### config.mk
export PLATFORM = asap7
export DESIGN_NAME = uart_tx_fifo_ctrl_flat
export DESIGN_NICKNAME = d
export VERILOG_FILES = /design/src/rtl/uart_tx_fifo_ctrl_if.sv /design/src/rtl/uart_tx_fifo_ctrl.sv /design/src/flat_wrapper.sv
export SDC_FILE = /design/constraint.sdc
export NUM_CORES = 1
export LEC_CHECK = 0
export ABC_CLOCK_PERIOD_IN_PS = 350
export BUFFER_PORTS_ARGS = -buffer_cell BUFx2_ASAP7_75t_R
export CAP_MARGIN = 40
export CORE_UTILIZATION = 48
export CORNER = BC
export CTS_CLUSTER_SIZE = 24
export DETAILED_ROUTE_END_ITERATION = 8
export PLACE_DENSITY = 0.67
export RECOVER_POWER = 50
export SLEW_MARGIN = 20
export SYNTH_ARGS = -nofsm -noshare
export SYNTH_HDL_FRONTEND = slang
export SYNTH_SLANG_ARGS = --single-unit
### constraint.sdc
# times in ps, capacitances in fF
create_clock -name clk -period 350 [get_ports clk]
set_input_delay 70 -clock clk [delete_from_list [all_inputs] [get_ports clk]]
set_output_delay 70 -clock clk [all_outputs]
set_load 1 [all_outputs]
### src/rtl/uart_tx_fifo_ctrl_if.sv
// uart_tx_fifo_ctrl_if: byte FIFO handshake bundle between the bus-side writer/transmitter (master) and the FIFO (slave)
//   wr_en/wdata        byte enqueue strobe and data
//   fifo_read_n        active-low dequeue strobe from the transmitter
//   flush/ovf_clr      synchronous clear of contents / sticky overflow clear
//   rdata              registered head byte
//   fifo_empty/full    registered occupancy flags
//   fifo_level         registered occupancy, 0..DEPTH
//   overflow           sticky dropped-write flag
interface uart_tx_fifo_ctrl_if #(parameter int ADDR_WIDTH = 4);
  logic                  wr_en;
  logic [7:0]            wdata;
  logic                  fifo_read_n;
  logic                  flush;
  logic                  ovf_clr;
  logic [7:0]            rdata;
  logic                  fifo_empty;
  logic                  fifo_full;
  logic [ADDR_WIDTH:0]   fifo_level;
  logic                  overflow;
  modport master (
    output wr_en, wdata, fifo_read_n, flush, ovf_clr,
    input  rdata, fifo_empty, fifo_full, fifo_level, overflow
  );
  modport slave (
    input  wr_en, wdata, fifo_read_n, flush, ovf_clr,
    output rdata, fifo_empty, fifo_full, fifo_level, overflow
  );
endinterface

### src/rtl/uart_tx_fifo_ctrl.sv
// uart_tx_fifo_ctrl: synchronous byte FIFO between the TX-data register write and the UART transmitter
//   clk      system clock, rising edge
//   reset_n  asynchronous reset, active low
//   bus      uart_tx_fifo_ctrl_if.slave (wr_en, wdata, fifo_read_n, flush, ovf_clr in; rdata, flags, level, overflow out)
//   ADDR_WIDTH sets DEPTH = 1<<ADDR_WIDTH bytes (1..8)
//   Define UART_TX_FIFO_OVF_EN to build the sticky overflow flag; otherwise overflow is tied low and ovf_clr ignored
module uart_tx_fifo_ctrl #(
  parameter int ADDR_WIDTH = 4
) (
  input logic clk,
  input logic reset_n,
  uart_tx_fifo_ctrl_if.slave bus
);
  localparam int DEPTH = 1 << ADDR_WIDTH;
  localparam logic [ADDR_WIDTH:0] full_lvl = {1'b1, {ADDR_WIDTH{1'b0}}};
  logic [7:0]            mem [DEPTH];
  logic [ADDR_WIDTH-1:0] wr_ptr, rd_ptr;
  logic [ADDR_WIDTH:0]   level, level_nxt;
  logic [7:0]            rdata;
  logic                  empty, full;
  logic                  rd_acc, wr_acc, rd_go, wr_go;
  always_comb begin
    rd_acc    = !bus.fifo_read_n && !empty;
    wr_acc    = bus.wr_en && (!full || rd_acc);
    rd_go     = rd_acc && !bus.flush;
    wr_go     = wr_acc && !bus.flush;
    level_nxt = bus.flush ? '0 : level + {{ADDR_WIDTH{1'b0}}, wr_go} - {{ADDR_WIDTH{1'b0}}, rd_go};
  end
  always_ff @(posedge clk or negedge reset_n)
    if (!reset_n) begin
      wr_ptr <= '0;
      rd_ptr <= '0;
      level  <= '0;
      rdata  <= '0;
      empty  <= 1'b1;
      full   <= 1'b0;
    end else begin
      wr_ptr <= bus.flush ? '0 : wr_ptr + ADDR_WIDTH'(wr_go);
      rd_ptr <= bus.flush ? '0 : rd_ptr + ADDR_WIDTH'(rd_go);
      rdata  <= rd_go ? mem[rd_ptr] : rdata;
      level  <= level_nxt;
      empty  <= level_nxt == '0;
      full   <= level_nxt == full_lvl;
    end
  always_ff @(posedge clk)
    if (wr_go) mem[wr_ptr] <= bus.wdata;
`ifdef UART_TX_FIFO_OVF_EN
  logic ovf;
  always_ff @(posedge clk or negedge reset_n)
    if (!reset_n) ovf <= 1'b0;
    else ovf <= (bus.wr_en && full && !rd_acc) ? 1'b1 : bus.ovf_clr ? 1'b0 : ovf;
  assign bus.overflow = ovf;
`else
  assign bus.overflow = 1'b0;
`endif
  assign bus.rdata      = rdata;
  assign bus.fifo_empty = empty;
  assign bus.fifo_full  = full;
  assign bus.fifo_level = level;
endmodule

### src/flat_wrapper.sv
// flat-port wrapper written by rule: the top's interface ports become plain ports
module uart_tx_fifo_ctrl_flat 
#(
  parameter int ADDR_WIDTH = 4
)
  (clk, reset_n, bus_wr_en, bus_wdata, bus_fifo_read_n, bus_flush, bus_ovf_clr, bus_rdata, bus_fifo_empty, bus_fifo_full, bus_fifo_level, bus_overflow);
  uart_tx_fifo_ctrl_if #(.ADDR_WIDTH(ADDR_WIDTH)) bus_i ();
  input logic clk;
  input logic reset_n;
  input wire logic [$bits(bus_i.wr_en)-1:0] bus_wr_en;
  input wire logic [$bits(bus_i.wdata)-1:0] bus_wdata;
  input wire logic [$bits(bus_i.fifo_read_n)-1:0] bus_fifo_read_n;
  input wire logic [$bits(bus_i.flush)-1:0] bus_flush;
  input wire logic [$bits(bus_i.ovf_clr)-1:0] bus_ovf_clr;
  output wire logic [$bits(bus_i.rdata)-1:0] bus_rdata;
  output wire logic [$bits(bus_i.fifo_empty)-1:0] bus_fifo_empty;
  output wire logic [$bits(bus_i.fifo_full)-1:0] bus_fifo_full;
  output wire logic [$bits(bus_i.fifo_level)-1:0] bus_fifo_level;
  output wire logic [$bits(bus_i.overflow)-1:0] bus_overflow;
  assign bus_i.wr_en = bus_wr_en;
  assign bus_i.wdata = bus_wdata;
  assign bus_i.fifo_read_n = bus_fifo_read_n;
  assign bus_i.flush = bus_flush;
  assign bus_i.ovf_clr = bus_ovf_clr;
  assign bus_rdata = bus_i.rdata;
  assign bus_fifo_empty = bus_i.fifo_empty;
  assign bus_fifo_full = bus_i.fifo_full;
  assign bus_fifo_level = bus_i.fifo_level;
  assign bus_overflow = bus_i.overflow;
  uart_tx_fifo_ctrl #(.ADDR_WIDTH(ADDR_WIDTH)) u_core (.clk(clk), .reset_n(reset_n), .bus(bus_i));
endmodule
### asap7_excerpts/config.mk
# Some lines of asap7/config.mk
# The design's config.mk overrides what is set with ?=.
export DONT_USE_CELLS          = *x1p*_ASAP7* *xp*_ASAP7*
export DONT_USE_CELLS          += SDF* ICG*
export MIN_ROUTING_LAYER       ?= M2
export MIN_CLK_ROUTING_LAYER   ?= M4
export MAX_ROUTING_LAYER       ?= M7
### asap7_excerpts/tech.lef
# Some lines of asap7/lef/asap7_tech_1x_201209.lef
LAYER M1
  TYPE ROUTING ;
  DIRECTION VERTICAL ;
  PITCH 0.036 ;
  WIDTH 0.018 ;
END M1
LAYER M2
  TYPE ROUTING ;
  DIRECTION HORIZONTAL ;
  WIDTH 0.018 ;
  PITCH 0.045 0.036 ;
END M2
LAYER M3
  TYPE ROUTING ;
  DIRECTION VERTICAL ;
  PITCH 0.036 ;
  WIDTH 0.018 ;
END M3
LAYER M4
  TYPE ROUTING ;
  DIRECTION HORIZONTAL ;
  PITCH 0.048 ;
  WIDTH 0.024 ;
END M4
LAYER M5
  TYPE ROUTING ;
  DIRECTION VERTICAL ;
  PITCH 0.048 ;
  WIDTH 0.024 ;
END M5
LAYER M6
  TYPE ROUTING ;
  DIRECTION HORIZONTAL ;
  PITCH 0.064 ;
  WIDTH 0.032 ;
END M6
LAYER M7
  TYPE ROUTING ;
  DIRECTION VERTICAL ;
  PITCH 0.064 ;
  WIDTH 0.032 ;
  TYPE ROUTING ;
  DIRECTION VERTICAL ;
END M7
# Some lines of asap7/lef/asap7sc7p5t_28_R_1x_220121a.lef
SITE asap7sc7p5t
  CLASS CORE ;
  SIZE 0.054 BY 0.270 ;
END asap7sc7p5t
### asap7_excerpts/setRC.tcl
# Some lines of asap7/setRC.tcl
# kohm/um and fF/um, for estimates until the routed wires are extracted.
set_layer_rc -layer M2 -resistance 4.62311E-02 -capacitance 1.84542E-01
set_layer_rc -layer M3 -resistance 3.63251E-02 -capacitance 1.53955E-01
set_layer_rc -layer M4 -resistance 2.03083E-02 -capacitance 1.89434E-01
set_layer_rc -layer M5 -resistance 1.93005E-02 -capacitance 1.71593E-01
set_layer_rc -layer M6 -resistance 1.18619E-02 -capacitance 1.76146E-01
set_layer_rc -layer M7 -resistance 1.25311E-02 -capacitance 1.47030E-01
set_wire_rc -signal -resistance 3.23151E-02 -capacitance 1.73323E-01
set_wire_rc -clock -resistance 5.13971E-02 -capacitance 1.44549E-01
### asap7_excerpts/cells.lib
/* An excerpt, not the whole library; the values are those that the flow read. Cells: for some kinds
   of gate, the type with the most instances after synthesis. It also covers part of the worst setup
   path after synthesis. Delay tables are given for some arcs of that path, cut to the rows and
   columns near its slews and loads. Of an arc's conditions, only those that set its delay on the
   path are kept. Units and nominal conditions, the same in each file, are given once. Everything
   else is left out. */
/* asap7/lib/NLDM/asap7sc7p5t_INVBUF_RVT_FF_nldm_220122.lib.gz */
library (asap7sc7p5t_INVBUF_RVT_FF_nldm_211120) {
  delay_model : table_lookup;
  capacitive_load_unit (1,ff);
  leakage_power_unit : "1pW";
  time_unit : "1ps";
  voltage_unit : "1V";
  nom_temperature : 0;
  nom_voltage : 0.77;
  operating_conditions (PVT_0P77V_0C) {
    process : 1;
    temperature : 0;
    voltage : 0.77;
  }
  lu_table_template (delay_template_7x7_x1) {
    variable_1 : input_net_transition;
    variable_2 : total_output_net_capacitance;
  }
  cell (INVx1_ASAP7_75t_R) {
    area : 0.04374;
    leakage_power () {
      value : 32.6162;
    }
    pin (Y) {
      direction : output;
      function : "!A";
      timing () {
        related_pin : "A";
        timing_sense : negative_unate;
        timing_type : combinational;
        cell_rise (delay_template_7x7_x1) {
          index_1 ("5, 10");
          index_2 ("0.72, 1.44");
          values ( \
            "5.14806, 7.10554", \
            "6.61307, 8.77241" \
          );
        }
      }
    }
    pin (A) {
      direction : input;
      capacitance : 0.683716;
    }
  }
}
/* asap7/lib/NLDM/asap7sc7p5t_OA_RVT_FF_nldm_211120.lib.gz */
library (asap7sc7p5t_OA_RVT_FF_nldm_211120) {
  cell (OA21x2_ASAP7_75t_R) {
    area : 0.10206;
    leakage_power () {
      value : 118.393;
    }
    pin (Y) {
      direction : output;
      function : "(A1 * B) + (A2 * B)";
    }
    pin (A1) {
      direction : input;
      capacitance : 0.618357;
    }
    pin (A2) {
      direction : input;
      capacitance : 0.64849;
    }
    pin (B) {
      direction : input;
      capacitance : 0.636321;
    }
  }
}
/* asap7/lib/NLDM/asap7sc7p5t_SIMPLE_RVT_FF_nldm_211120.lib.gz */
library (asap7sc7p5t_SIMPLE_RVT_FF_nldm_250407) {
  lu_table_template (delay_template_7x7) {
    variable_1 : input_net_transition;
    variable_2 : total_output_net_capacitance;
  }
  cell (AND2x2_ASAP7_75t_R) {
    area : 0.08748;
    pin (Y) {
      direction : output;
      function : "(A * B)";
      timing () {
        related_pin : "A";
        timing_sense : positive_unate;
        timing_type : combinational;
        cell_fall (delay_template_7x7) {
          index_1 ("5, 10");
          index_2 ("1.44, 2.88");
          values ( \
            "14.7889, 17.0451", \
            "16.4898, 18.7461" \
          );
        }
      }
    }
    pin (A) {
      direction : input;
      capacitance : 0.565527;
    }
    pin (B) {
      direction : input;
      capacitance : 0.577011;
    }
  }
  cell (FAx1_ASAP7_75t_R) {
    area : 0.20412;
    pin (CON) {
      direction : output;
      function : "(!A * !B) + (!A * !CI) + (!B * !CI)";
      timing () {
        related_pin : "CI";
        timing_sense : negative_unate;
        timing_type : combinational;
        when : "(!A * B)";
        cell_rise (delay_template_7x7) {
          index_1 ("5, 10, 20");
          index_2 ("1.44, 2.88");
          values ( \
            "17.357, 24.9282", \
            "18.8075, 26.4331", \
            "21.8717, 29.5052" \
          );
        }
      }
    }
    pin (SN) {
      direction : output;
      function : "(A * B * !CI) + (A * !B * CI) + (!A * B * CI) + (!A * !B * !CI)";
    }
    pin (A) {
      direction : input;
      capacitance : 2.04328;
    }
    pin (B) {
      direction : input;
      capacitance : 2.24198;
    }
    pin (CI) {
      direction : input;
      capacitance : 1.65129;
    }
  }
  cell (NAND2x1_ASAP7_75t_R) {
    area : 0.08748;
    cell_leakage_power : 73.0228;
    leakage_power () {
      value : 73.0228;
    }
    pin (Y) {
      direction : output;
      function : "(!A) + (!B)";
    }
    pin (A) {
      direction : input;
      capacitance : 1.07898;
    }
    pin (B) {
      direction : input;
      capacitance : 1.08055;
    }
  }
  cell (OR2x2_ASAP7_75t_R) {
    area : 0.08748;
    pin (Y) {
      direction : output;
      function : "(A) + (B)";
      timing () {
        related_pin : "B";
        timing_sense : positive_unate;
        timing_type : combinational;
        cell_fall (delay_template_7x7) {
          index_1 ("5, 10, 20");
          index_2 ("1.44, 2.88");
          values ( \
            "16.225, 18.6723", \
            "17.7157, 20.1673", \
            "20.7449, 23.1828" \
          );
        }
      }
    }
    pin (A) {
      direction : input;
      capacitance : 0.574119;
    }
    pin (B) {
      direction : input;
      capacitance : 0.572042;
    }
  }
}
/* asap7/lib/NLDM/asap7sc7p5t_SEQ_RVT_FF_nldm_220123.lib */
library (asap7sc7p5t_SEQ_RVT_FF_nldm_220123) {
  cell (DFFHQNx1_ASAP7_75t_R) {
    area : 0.2916;
    leakage_power () {
      value : 150.698;
    }
    pin (QN) {
      direction : output;
      function : "IQN";
    }
    pin (CLK) {
      direction : input;
      capacitance : 0.52201;
    }
    pin (D) {
      direction : input;
      capacitance : 0.62135;
    }
    ff (IQN,IQNN) {
      clocked_on : "CLK";
      next_state : "!D";
    }
  }
}
---- Use of the excerpt's cells after synthesis ----
instances and area
  cell              number  total area (um2)
  NAND2x1           226     19.770
  OA21x2            129     13.166
  DFFHQNx1          128     37.325
  INVx1             67      2.931
  AND2x2            6       0.525
  OR2x2             3       0.262
  FAx1              1       0.204
  other types (27)  240     32.178
  all cells         800     106.361

---- Worst setup path after synthesis, arc by arc ----
No wires, ideal clock.
launch
  path type ............................... in2reg
  input arrival ........................... 70.0 ps
arc by arc
  cell     pins     transitions  input transition (ps)  load (fF)  arc delay (ps)  arrival at the output (ps)
  BUFx4f   A->Y     fall->fall   0.0                    7.27       14.3            84.3
  INVx3    A->Y     fall->rise   12.3                   3.45       8.3             92.6
  AND3x1   A->Y     rise->rise   10.2                   4.75       29.6            122.2
  XNOR2x2  B->Y     rise->fall   32.4                   0.55       27.7            149.9
  AND2x2   A->Y     fall->fall   7.0                    1.65       15.8            165.7
  FAx1     CI->CON  fall->rise   7.8                    2.78       25.3            191.0
  AND4x1   A->Y     rise->rise   50.1                   0.63       27.6            218.6
  AO21x1   B->Y     rise->rise   10.5                   1.01       12.8            231.4
  XNOR2x2  B->Y     rise->fall   9.7                    0.57       24.1            255.5
  OR2x2    B->Y     fall->fall   6.5                    1.28       16.4            271.9
  INVx1    A->Y     fall->rise   7.7                    1.24       7.4             279.3
  AND4x1   C->Y     rise->rise   9.7                    0.62       21.6            300.9
at the end point
  arrival time ............................ 300.9 ps
  required time ........................... 335.1 ps
  path slack .............................. 34.2 ps

==> metrics <==
I/O Buffers 27; most area-hungry cell type in the Yosys netlist DFFHQNx1; leakage a little over 70 nW; Hold-fix buffers, CTS 0; global-route wire length before repair roughly 3200 microns; ys async rst share between 10% and 20%; cell repeated most along the worst path AND4x1; Max Root-Sink Buffers 2; CP Depth 11; Crit-path slowest cell DFFASRHQNx1; post-CTS sizing 0; Worst Max-Slew Pin Slew between 100 and 150 ps; Placed Cells 898; core area around 220 sq um; Tot Pwr approximately 2.0 mW; DRT iter0 DRCs around 140; register area 46.04 sq um; Worst Path Arrival roughly 340 ps; Final nets 824; Distinct cells, synth 34; worst reg2reg path depth 11; Rows 54; Hold Path Class in -> async; Initial Utilization 49.12%; Vias/cell 7.541; final instance area roughly 110 sq um; clk sinks roughly 150; gp weighted congestion 0.5554; final hold vios 0; Util after Layout 51.89%; Num CTS Buffers 17; global route overflow 0; area growth from synthesis to layout 5.634%; total routed wirelength around 2100 microns; Vias about 7k; Top FF cell, synth DFFHQNx1; largest net degree at the start of global routing between 40 and 50; die height 16.89 microns; Multi-input gate area about 50 sq um; number of max-cap violations 0; critical path buffer and inverter count 2; Remaining DRCs 0; Setup Total Neg Slack 0 ps; final setup vio count 0; htree depth 4; Layout fillers 1087; total die area 285.1 sq um; CTS tree done; critical path class reg -> reg; crit-path cells INVx4 > OA21x2 > NOR2x1 > AND2x2 > FAx1 > AND4x1 > AO21x1 > XNOR2x2 > OR2x2 > INVx1 > AND4x1; Mapped Area ~110 sq um; Crit. End Element flip-flop; max-slew violation count 0; Antenna diodes 0; min cycle time layout 288.2 ps; synth warn 1; synth cell count leaders NAND2x1 (226), OA21x2 (129), DFFHQNx1 (128); vias in the first global route about 6.4k; Placed Area 106.8 sq um; status finished clean; Max Fclk 3.470 GHz; slowest cell delay on critical path about 53 ps; largest cells by area after synthesis DFFHQNx1 (35%), NAND2x1 (19%), OA21x2 (12%); flop and latch count out of synthesis ~150; period utilisation layout 82.35%; DRT Pass-1 Iters 4; Global Route Usage Sum ~9%; power density cells approximately 17000 mW/mm^2; Post-Layout Cell Count 930; Clock Latency Late Sink around 63 ps; Mean Syn Cell Area 0.1330 sq um; Avg WL per Cell roughly 2.2 microns; Cells after Synth 800; postcts setup bufs 0; IO Count 30; Worst-path clk slew roughly 13 ps; Seq/Total Area, Yosys 43.29%; RSZ-0062 raised after global routing no; Critical Path RT between 300 and 400 ps; count leader, synth NAND2x1; Final HPWL DP ~1300 microns; CP max FO 19; clock skew ~4.4 ps; share of the synthesized area in the top cell type approximately a third; relative slew slack 61.21%; Top delay family on crit path simple AND/OR/NAND/NOR gates; Peak VDD IR between 6 and 7 mV; width of the die 16.89 microns; DRT antenna net count 0; clock root buffer BUFx4; share of cells above drive strength 1 35.04%; critical path launch point type flip-flop; r2r setup slk 62 ps
[flip-flops by register name (all words and copies together) (netlist names)]
name                   count
u_core.bus.rdata           8
u_core.rd_ptr              4
u_core.mem               128
u_core.wr_ptr              4
u_core.bus.fifo_level      5
u_core.bus.fifo_full       1
u_core.bus.fifo_empty      1
[metal layers]
metal / up-vias / routed length, microns / track usage [%] / share of wire (%)
M7: - / 0 / 0 / 0
M6: 0 / 0 / 0 / 0
M5: 0 / 47 / 2.215 / 2.3
M4: 44 / 160 / 2.097 / 7.7
M3: 346 / 1032 / 18.12 / 50
M2: 3966 / 839 / 21.33 / 40
M1: 2657 / - / - / -
[layout make-up]
type | instances | area share (%)
Multi-Input combinational cell | 506 | 44.60
Sequential cell | 151 | 40.98
Clock buffer | 29 | 4.788
Inverter | 71 | 2.855
Tap cell | 108 | 2.803
Timing Repair Buffer | 38 | 2.790
Tie cell | 24 | 0.9343
Clock inverter | 3 | 0.2466
[metrics by stage]
step / hold WS (ps) / setup WS, ps
3_5_place_dp: 44.82 / 30.37
4_1_cts: 19.20 / 62.47
6_report: 18.62 / 61.77
5_1_grt: 16.20 / 52.70
2_1_floorplan: 43.75 / 34.18
3_3_place_gp: 44.93 / 33.35
[logic make-up after synthesis]
family                     count (synthesis)  synth area share (%)
xor gates and xnor gates                   7                 1.056
buffers and inverters                    141                 9.459
other                                      2               0.08225
adders and majority gates                  1                0.1919
and+or+nand+nor                          298                 25.57
AOI/OAI and AO/OA                        200                 20.36
DFF                                      151                 43.29
[path summary, 6_finish.rpt]
check / start / endpoint
setup / recovery: u_core.bus.fifo_empty / u_core.bus.fifo_full
hold / removal: reset_n / u_core.bus.rdata[3]
setup reg to reg: u_core.bus.fifo_empty / u_core.bus.fifo_full
hold reg to reg: u_core.mem[10][0] / u_core.mem[10][0]
max in group asynchronous: reset_n / u_core.bus.fifo_empty
min in group clk: bus_flush / u_core.bus.fifo_level[2]
[placed cells by master (no fill, tap or decap), types with 14 or more instances in the layout]
master	Yosys	layout
DFFASRHQNx1	23	23
DFFHQNx1	128	128
BUFx2	36	35
OA211x2	56	56
OR4x1	10	14
NAND2x1	226	226
TIEHIx1	1	23
BUFx10	0	16
OR5x1	20	20
INVx1	67	67
OA21x2	129	129
[power by group]
group	internal [mW]	switching, mW
combinational	0.243	0.176
sequential	0.779	0.0904
clock	0.423	0.254
Power figures use the tool's default switching activity.
